==> src/rtl/mod_mult_serial_if.sv <==
// Operand/result handshake bundle for mod_mult_serial.
// The out_err signal exists only when MODMUL_RANGE_CHECK_EN is defined.
interface mod_mult_serial_if #(
  parameter int W = 7
);
  logic         in_valid;
  logic         in_ready;
  logic [W-1:0] in_a;
  logic [W-1:0] in_b;
  logic         out_valid;
  logic         out_ready;
  logic [W-1:0] out_z;
  logic         busy;
`ifdef MODMUL_RANGE_CHECK_EN
  logic         out_err;

  modport master (
    output in_valid, in_a, in_b, out_ready,
    input  in_ready, out_valid, out_z, busy, out_err
  );

  modport slave (
    input  in_valid, in_a, in_b, out_ready,
    output in_ready, out_valid, out_z, busy, out_err
  );
`else
  modport master (
    output in_valid, in_a, in_b, out_ready,
    input  in_ready, out_valid, out_z, busy
  );

  modport slave (
    input  in_valid, in_a, in_b, out_ready,
    output in_ready, out_valid, out_z, busy
  );
`endif
endinterface

==> src/rtl/mod_mult_serial.sv <==
// Digit-serial modular multiplier: z = (a*b) mod MOD, one radix-2^D digit of a per cycle, MSB first.
// Define MODMUL_RANGE_CHECK_EN to flag operands >= MOD through out_err (result forced to 0).
module mod_mult_serial #(
  parameter int MOD = 107,
  parameter int W   = 7,
  parameter int D   = 3
) (
  input  logic             clk,
  input  logic             rst,
  mod_mult_serial_if.slave bus
);

  localparam int NDIG = (W + D - 1) / D;
  localparam int AW   = NDIG * D;
  localparam int SW   = W + D + 1;
  localparam int CW   = (NDIG > 1) ? $clog2(NDIG) : 1;

  localparam logic [1:0] ST_IDLE = 2'd0;
  localparam logic [1:0] ST_RUN  = 2'd1;
  localparam logic [1:0] ST_DONE = 2'd2;

  localparam logic [CW-1:0] CNT_LAST = CW'(NDIG - 1);
  localparam logic [SW-1:0] MOD_S    = SW'(MOD);

  logic [1:0]    state_q, state_d;
  logic [AW-1:0] a_sh_q,  a_sh_d;
  logic [W-1:0]  b_q,     b_d;
  logic [W-1:0]  acc_q,   acc_d;
  logic [CW-1:0] cnt_q,   cnt_d;
  logic [W-1:0]  out_z_q, out_z_d;

  logic [D-1:0]  dig;
  logic [SW-1:0] sum;
  logic [SW-1:0] red;
  logic [W-1:0]  acc_next;

`ifdef MODMUL_RANGE_CHECK_EN
  logic err_q, err_d;
  logic bad_operands;

  assign bad_operands = (bus.in_a >= W'(MOD)) || (bus.in_b >= W'(MOD));
`endif

  assign dig = a_sh_q[AW-1 -: D];

  // Horner step acc*2^D + dig*b stays below 2^(D+1)*MOD, so D+1 conditional
  // subtractions of MOD*2^k (k = D..0) fully reduce it in one cycle.
  always_comb begin
    sum = {1'b0, acc_q, {D{1'b0}}} + (SW'(dig) * SW'(b_q));
    red = sum;
    for (int k = D; k >= 0; k--) begin
      if (red >= (MOD_S << k)) begin
        red = red - (MOD_S << k);
      end
    end
    acc_next = W'(red);
  end

  always_comb begin
    state_d = state_q;
    a_sh_d  = a_sh_q;
    b_d     = b_q;
    acc_d   = acc_q;
    cnt_d   = cnt_q;
    out_z_d = out_z_q;
`ifdef MODMUL_RANGE_CHECK_EN
    err_d   = err_q;
`endif
    case (state_q)
      ST_IDLE: begin
        if (bus.in_valid) begin
          a_sh_d  = AW'(bus.in_a);
          b_d     = bus.in_b;
          acc_d   = '0;
          cnt_d   = '0;
`ifdef MODMUL_RANGE_CHECK_EN
          err_d   = bad_operands;
`endif
          state_d = ST_RUN;
        end
      end
      ST_RUN: begin
        acc_d  = acc_next;
        a_sh_d = a_sh_q << D;
        cnt_d  = cnt_q + CW'(1);
        if (cnt_q == CNT_LAST) begin
          state_d = ST_DONE;
`ifdef MODMUL_RANGE_CHECK_EN
          out_z_d = err_q ? '0 : acc_next;
`else
          out_z_d = acc_next;
`endif
        end
      end
      ST_DONE: begin
        if (bus.out_ready) begin
          state_d = ST_IDLE;
        end
      end
      default: state_d = ST_IDLE;
    endcase
  end

  always_ff @(posedge clk) begin
    if (rst) begin
      state_q <= ST_IDLE;
      a_sh_q  <= '0;
      b_q     <= '0;
      acc_q   <= '0;
      cnt_q   <= '0;
      out_z_q <= '0;
`ifdef MODMUL_RANGE_CHECK_EN
      err_q   <= 1'b0;
`endif
    end else begin
      state_q <= state_d;
      a_sh_q  <= a_sh_d;
      b_q     <= b_d;
      acc_q   <= acc_d;
      cnt_q   <= cnt_d;
      out_z_q <= out_z_d;
`ifdef MODMUL_RANGE_CHECK_EN
      err_q   <= err_d;
`endif
    end
  end

  assign bus.in_ready  = (state_q == ST_IDLE);
  assign bus.out_valid = (state_q == ST_DONE);
  assign bus.busy      = (state_q != ST_IDLE);
  assign bus.out_z     = out_z_q;
`ifdef MODMUL_RANGE_CHECK_EN
  assign bus.out_err   = (state_q == ST_DONE) && err_q;
`endif

endmodule

==> src/flat_wrapper.sv <==
// flat-port wrapper written by rule: the top's interface ports become plain ports
module mod_mult_serial_flat 
#(
  parameter int MOD = 107,
  parameter int W   = 7,
  parameter int D   = 3
)
  (clk, rst, bus_in_valid, bus_in_a, bus_in_b, bus_out_ready, bus_in_ready, bus_out_valid, bus_out_z, bus_busy);
  mod_mult_serial_if #(.W(W)) bus_i ();
  input  logic clk;
  input  logic rst;
  input wire logic [$bits(bus_i.in_valid)-1:0] bus_in_valid;
  input wire logic [$bits(bus_i.in_a)-1:0] bus_in_a;
  input wire logic [$bits(bus_i.in_b)-1:0] bus_in_b;
  input wire logic [$bits(bus_i.out_ready)-1:0] bus_out_ready;
  output wire logic [$bits(bus_i.in_ready)-1:0] bus_in_ready;
  output wire logic [$bits(bus_i.out_valid)-1:0] bus_out_valid;
  output wire logic [$bits(bus_i.out_z)-1:0] bus_out_z;
  output wire logic [$bits(bus_i.busy)-1:0] bus_busy;
  assign bus_i.in_valid = bus_in_valid;
  assign bus_i.in_a = bus_in_a;
  assign bus_i.in_b = bus_in_b;
  assign bus_i.out_ready = bus_out_ready;
  assign bus_in_ready = bus_i.in_ready;
  assign bus_out_valid = bus_i.out_valid;
  assign bus_out_z = bus_i.out_z;
  assign bus_busy = bus_i.busy;
  mod_mult_serial #(.MOD(MOD), .W(W), .D(D)) u_core (.clk(clk), .rst(rst), .bus(bus_i));
endmodule
==> config.mk <==
export PLATFORM = ihp-sg13g2
export DESIGN_NAME = mod_mult_serial_flat
export DESIGN_NICKNAME = d
export VERILOG_FILES = /design/src/rtl/mod_mult_serial_if.sv /design/src/rtl/mod_mult_serial.sv /design/src/flat_wrapper.sv
export SDC_FILE = /design/constraint.sdc
export NUM_CORES = 1
export LEC_CHECK = 0
export BUFFER_PORTS_ARGS = -buffer_cell sg13g2_buf_2
export CELL_PAD_IN_SITES_DETAIL_PLACEMENT = 1
export CELL_PAD_IN_SITES_GLOBAL_PLACEMENT = 2
export CORE_MARGIN = 20
export CORE_UTILIZATION = 36
export DETAILED_ROUTE_END_ITERATION = 10
export PLACE_DENSITY = 0.77
export REMOVE_ABC_BUFFERS = 1
export SLEW_MARGIN = 20
export SYNTH_ARGS = -nofsm -noshare
export SYNTH_HDL_FRONTEND = slang
export SYNTH_SLANG_ARGS = --single-unit
==> constraint.sdc <==
create_clock -name clk -period 3.5 [get_ports clk]
set_input_delay 0.35 -clock clk [delete_from_list [all_inputs] [get_ports clk]]
set_output_delay 0.35 -clock clk [all_outputs]
set_load 0.01 [all_outputs]
After elaboration in Yosys (flattened, before gate mapping):

Index checks and enable logic that the tools add are counted.

* bits of input ports: 18
* output and inout bits: 10
* bits in registers: 34

* reductions and logical operators: 7
* multiply operators: 1
* magnitude comparators: 4
* add/subtract/negate cells: 6
* eq/ne operators: 6
* multiplexer cells: 14

Operators by type and width (count)
* 11-bit 2-to-1 mux: 3
* 9-bit one-hot mux with 2 select lines: 1
* 7-bit 2-to-1 mux: 2
* 7-bit one-hot mux with 2 select lines: 1
* 10-bit by 10-bit adder with 11-bit output: 1
* 11-bit by 10-bit >= comparator with 1-bit output (second input constant): 1
* 11-bit by 7-bit >= comparator with 1-bit output (second input constant): 1
* 11-bit by 8-bit >= comparator with 1-bit output (second input constant): 1
* 11-bit by 9-bit >= comparator with 1-bit output (second input constant): 1
* 11-bit by 10-bit subtractor with 11-bit output (second input constant): 1
* 11-bit by 8-bit subtractor with 11-bit output (second input constant): 1
* 11-bit by 9-bit subtractor with 11-bit output (second input constant): 1
* 3-bit by 7-bit multiplier with 10-bit output: 1
* 9-bit 2-to-1 mux: 1
* 2-bit 2-to-1 mux: 4
* 7-bit subtractor (second input constant): 1
* 2-bit one-hot mux with 3 select lines: 1
* 2-bit AND reduction: 3
* 2-bit == test (second input constant): 2
* 2-bit != test (second input constant): 2
* 2-bit one-hot mux with 2 select lines: 1
* 2-bit nonzero test: 2
* 3-bit AND reduction: 1
* 2-bit by 1-bit adder with 2-bit output (second input constant): 1
* other kinds (3): 3

Depth between registers and ports, before layout:

* depth after elaboration: 11
* gate-level depth with buffers: 29
* mapped depth without buffers: 20

Worst setup path after synthesis:

Ideal clock, no wire load.

* kind: reg2reg
* from: register u_core.a_sh_q[8]
* to: register u_core.out_z_q[1] (netlist: u_core.bus.out_z[1])
* arrival time: 3.550 ns
* cell stages (with the launch flop): 26
* library setup time: 0.123 ns
* slack: -0.172 ns
* clock period less this slack: 3.672 ns
* required time: 3.377 ns
* cells stage by stage: dfrbpq_1 > buf_16 > nand2_2 > xnor2_1 > mux2_1 > nor4_2 > xnor2_1 > a221oi_1 > buf_4 > or3_1 > buf_4 > nand3_1 > buf_8 > nand4_1 > a221oi_1 > a221oi_1 > nor3_2 > nand2_2 > or4_1 > and3_1 > a221oi_1 > buf_4 > a21oi_2 > o21ai_1 > mux2_1 > a21oi_2

* longest elaborated chain between the ends: 10

Ends and longest elaborated chain
* from (decl): line mod_mult_serial.sv:26 `logic [AW-1:0] a_sh_q, a_sh_d;`
* from (signal assigned): line mod_mult_serial.sv:117 `a_sh_q <= a_sh_d;`
* 3-bit by 7-bit multiplier with 10-bit output (*): line mod_mult_serial.sv:49 `sum = {1'b0, acc_q, {D{1'b0}}} + (SW'(dig) * SW'(b_q));`
* 10-bit by 10-bit adder with 11-bit output (*): line mod_mult_serial.sv:49
* 11-bit by 10-bit subtractor with 11-bit output / 11-bit by 10-bit >= comparator with 1-bit output (equally long branches): line mod_mult_serial.sv:53, mod_mult_serial.sv:52
* 11-bit 2-to-1 mux (*): line mod_mult_serial.sv:52 `if (red >= (MOD_S << k)) begin`
* 11-bit by 9-bit subtractor with 11-bit output / 11-bit by 9-bit >= comparator with 1-bit output (equally long branches): line mod_mult_serial.sv:53, mod_mult_serial.sv:52
* 11-bit 2-to-1 mux (*): line mod_mult_serial.sv:52
* 11-bit by 8-bit subtractor with 11-bit output / 11-bit by 8-bit >= comparator with 1-bit output (equally long branches): line mod_mult_serial.sv:53, mod_mult_serial.sv:52
* 11-bit 2-to-1 mux (*): line mod_mult_serial.sv:52
* 11-bit by 7-bit >= comparator with 1-bit output / 7-bit subtractor (equally long branches): line mod_mult_serial.sv:52, mod_mult_serial.sv:53
* 7-bit 2-to-1 mux (*): line mod_mult_serial.sv:52
* to (signal assigned): line mod_mult_serial.sv:121 `out_z_q <= out_z_d;`
* to (decl): line mod_mult_serial.sv:30 `logic [W-1:0] out_z_q, out_z_d;`

Mark *: on every way between the ends. The rest lies on a longest branch, timed or not.
A chain may end at the register's enable or synchronous reset.

Final worst setup path:

* from: register u_core.a_sh_q[7]
* to: register u_core.acc_q[3]

* longest elaborated chain between the ends: 11

Ends and longest elaborated chain
* 3-bit by 7-bit multiplier with 10-bit output (*): line mod_mult_serial.sv:49
* 10-bit by 10-bit adder with 11-bit output (*): line mod_mult_serial.sv:49
* 11-bit by 10-bit subtractor with 11-bit output / 11-bit by 10-bit >= comparator with 1-bit output (equally long branches): line mod_mult_serial.sv:53, mod_mult_serial.sv:52
* 11-bit 2-to-1 mux (*): line mod_mult_serial.sv:52
* 11-bit by 9-bit subtractor with 11-bit output / 11-bit by 9-bit >= comparator with 1-bit output (equally long branches): line mod_mult_serial.sv:53, mod_mult_serial.sv:52
* 11-bit 2-to-1 mux (*): line mod_mult_serial.sv:52
* 11-bit by 8-bit subtractor with 11-bit output / 11-bit by 8-bit >= comparator with 1-bit output (equally long branches): line mod_mult_serial.sv:53, mod_mult_serial.sv:52
* 11-bit 2-to-1 mux (*): line mod_mult_serial.sv:52
* 11-bit by 7-bit >= comparator with 1-bit output / 7-bit subtractor (equally long branches): line mod_mult_serial.sv:52, mod_mult_serial.sv:53
* 7-bit 2-to-1 mux (*): line mod_mult_serial.sv:52
* 7-bit one-hot mux with 2 select lines (*): line mod_mult_serial.sv:69 `case (state_q)`
* to (signal assigned): line mod_mult_serial.sv:109 `acc_q <= '0;`
* to (signal assigned): line mod_mult_serial.sv:119 `acc_q <= acc_d;`
* to (decl): line mod_mult_serial.sv:28 `logic [W-1:0] acc_q, acc_d;`

Marked as above.

==> flow_summary_export.csv <==
group,metric,value,unit
worst_setup_path,critical_path_class,"flop to flop",
min_path,hp-start,"u_core.a_sh_q[5]",
routing,wl_per_cell,22.44,µm
yosys,netlist.area_leader.share,22.29,%
worst_setup_path,arrival,3.96,ns
yosys,syn_area_per_cell,12.65,µm²
routing,wl_metal3,7494,µm
routing,drt_wl_total,19560,µm
global_route,grt_max_degree,9,
sta,final.setup_skew,0.003234,ns
yosys,yosys.cell_count.top_type,"nand2_1",
clock_network,root_buffer,"buf_8",
status,failed_checks,"negative setup slack",
yosys,synth_compound_area_share,22.50,%
placement,place_hpwl,15180,µm
yosys,synthTopCellsByCount,"nand2_1, nor2_1, a21oi_1",
worst_setup_path,cpMaxStageDelayCell,"dfrbpq_2",
yosys,syn_inst,591,
clock_network,cts_buffers,9,
sta,setup_viol_count_final,14,
routing,dr.pass1.iters,4,
job,drv_cap,0,
placement,dp_slack,-0.4269,ns
routing,drc,0,
clock_network,clkSlewWorstSetupHoldPaths,0.03,ns
clock_network,htreeDepth,3,
min_path,hold_path_class,"flop to flop",
final_layout,syn_to_final_growth,30.61,%
pwr,ir_drop,2809,µV
final_layout,antennaDiodeCount,0,
global_route,antenna_found_initial,0,
yosys,synthMuxAreaShare,2.914,%
yosys,syn_area,7474,µm²
clock_network,clockBufferDepth,2,
worst_setup_path,start_kind,"flop",
global_route,grt_pass1_vias,5098,
clock_network,clk_latency,0.17,ns
worst_setup_path,required,3.53,ns
worst_setup_path,critPathMostFrequentCell,"buf_2",
placement,place.gp.congestion,0.4860,
final_layout,fin_nets,886,
die,die_w,184.1,µm
worst_setup_path,ff2ff_setup_slack,-0.43,ns
sta,setup_ws,-0.4256,ns
min_path,whs_path_depth,2,
sta,hold_violations,0,
placement,io_buffers,27,
die,nWellTaps,0,
worst_setup_path,path_max_fanout,7,
sta,drv_fanout,0,
clock_network,cts_sinks,34,
clock_network,cts_tree,"built",
global_route,grt_pass1_wl,31180,µm
sta,tightestPinTransition,0.3998,ns
sta,min_period,3.926,ns
sta,maxSlewViolCount,0,
die,num_rows,37,
pwr,power.leakage,589.3,nW
yosys,netlist_top_cells_area,"dfrbpq_1, nand2_1, xnor2_1",
die,io_pins,28,
yosys,synth_xor_area_share,9.518,%
pwr,p_total,0.001119,W
die,core_area,20070,µm²
worst_setup_path,endpoint_kind,"flop",
pwr,power_density,114.6,nW/µm²
yosys,ys.flop_type,"dfrbpq_1",
routing,wl_metal4,627,µm
die,die_h,184.1,µm
final_layout,layout-drive-gt1-share,15.48,%
routing,metal2_length,11440,µm
status,status,"finished with violations",
worst_setup_path,rr_worst_depth,28,
sta,setup_tns,-5.037,ns
sta,post-route-period-util,112.2,%
yosys,synth_comb_area_leader,"simple AND/OR/NAND/NOR gates",
global_route,grt.total_usage,7.650,%
yosys,synth.distinct_cells,38,
die,die_area,33890,µm²
routing,drt_iter0_markers,227,
sta,max_freq,254.7,MHz
yosys,yosysSeqAreaShare,22.29,%
sta,slew_headroom,84.06,%
worst_setup_path,critPathMaxStageDelay,0.22,ns
yosys,synth_top_cell_by_area,"dfrbpq_1",
global_route,grt.overflow.total,0,
worst_setup_path,r2r_end,"u_core.acc_q[3]",
routing,via_per_inst,5.764,
clock_network,holdBufCountCts,0,
routing,ant_nets,0,
min_path,whs_endpoint,"u_core.a_sh_q[5]",
final_layout,fillers,1572,
yosys,ys_seq_elements,34,
die,initial_utilization,37.23,%
routing,dr_total_vias,5026,
worst_setup_path,r2r_start,"u_core.a_sh_q[7]",
sta,rsz0062_at_grt,"yes",
yosys,synth-simple-area-share,33.43,%
yosys,ys_warn_count,1,
==> metal layers <==
layer   global-route usage [%]  share of wire (%)  vias to the layer above
Metal1                       -                  -                     2626
Metal2                   21.39                 58                     2284
Metal3                   10.53                 38                      116
Metal4                       0                3.2                        0
Metal5                       0                  0                        -
==> area by class of cell <==
cell class,count,area (µm²),area share [%]
tie,34,246.8,2.528
inverter,12,65.32,0.6691
timing repair buffer,281,2246,23.01
sequential,34,1673,17.14
multi-input combinational,496,5285,54.15
clock inverter,6,32.66,0.3346
clock buffer,9,212.3,2.175
==> timing repair <==
action | CTS | global route
setup endpoints to repair | 14 | 14
setup buffers | 31 | 28
pin swaps | 31 | 67
resized for setup | 27 | 27
==> report_power, final <==
group | switching (W) | internal [W]
Sequential | 0.0000119 | 0.000547
Clock | 0.000118 | 0.000194
Combinational | 0.000140 | 0.000107
Total | 0.000271 | 0.000848
==> metrics by stage <==
stage,utilization [%],hold slack [ns],area (µm²),std cells
floorplan,-,0.2796,7087,576
global placement,44.09,0.2925,8851,803
detailed placement,44.09,0.2993,8851,803
CTS,47.15,0.3065,9464,849
global route,48.63,0.3169,9761,872
finish,48.63,0.3041,9761,872
==> how the worst max path moves through the flow <==
stage,startpoint,depth (start not counted),slack [ns],end
2_1_floorplan,u_core.a_sh_q[8],20,-0.53,u_core.bus.out_z[1]
3_3_place_gp,u_core.a_sh_q[7],25,-0.19,u_core.bus.out_z[3]
3_5_place_dp,u_core.a_sh_q[7],24,-0.43,u_core.acc_q[2]
4_1_cts,u_core.a_sh_q[7],25,-0.23,u_core.acc_q[2]
5_1_grt,u_core.a_sh_q[7],28,-0.69,u_core.acc_q[3]
6_report,u_core.a_sh_q[7],28,-0.43,u_core.acc_q[3]
==> sequential cells by signal, indices dropped and copies added (netlist names) <==
| signal | count |
|---|---|
| u_core.acc_q | 7 |
| u_core.a_sh_q | 9 |
| u_core.bus.out_z | 7 |
| u_core.state_q | 2 |
| u_core.b_q | 7 |
| u_core.cnt_q | 2 |
==> logic make-up after synthesis <==
group / count (synthesis)
buf+inv: 60
other cells: 1
mux: 12
simple gates: 277
xor+xnor: 49
compound gates: 158
flops: 34
==> worst max-delay path: cells and delay by family, from the launching register on <==
kind            cells  cell delay (ns)
compound gates     11             1.44
xor+xnor            3             0.42
buf+inv             8             0.84
flops               1             0.22
mux                 1             0.11
simple gates        5             0.76
==> cell usage in the layout, fill, tap and decap left out, types with 11 or more instances in the layout <==
| master | synthesis | layout |
|---|---|---|
| nand2_2 | 8 | 11 |
| and2_1 | 22 | 22 |
| buf_8 | 4 | 15 |
| nand2_1 | 75 | 72 |
| a21o_1 | 17 | 16 |
| nor2_1 | 54 | 50 |
| a22oi_1 | 19 | 19 |
| dfrbpq_1 | 34 | 30 |
| inv_1 | 12 | 18 |
| buf_1 | 25 | 215 |
| o21ai_1 | 42 | 42 |
| a221oi_1 | 18 | 18 |
| tiehi | 1 | 34 |
| nand4_1 | 15 | 15 |
| xnor2_1 | 33 | 33 |
| a21oi_1 | 52 | 45 |
| buf_2 | 9 | 60 |
| a21oi_2 | 8 | 15 |
| or2_1 | 11 | 11 |
| nand3_1 | 19 | 19 |
| xor2_1 | 16 | 16 |
Power figures use the tool's default switching activity.
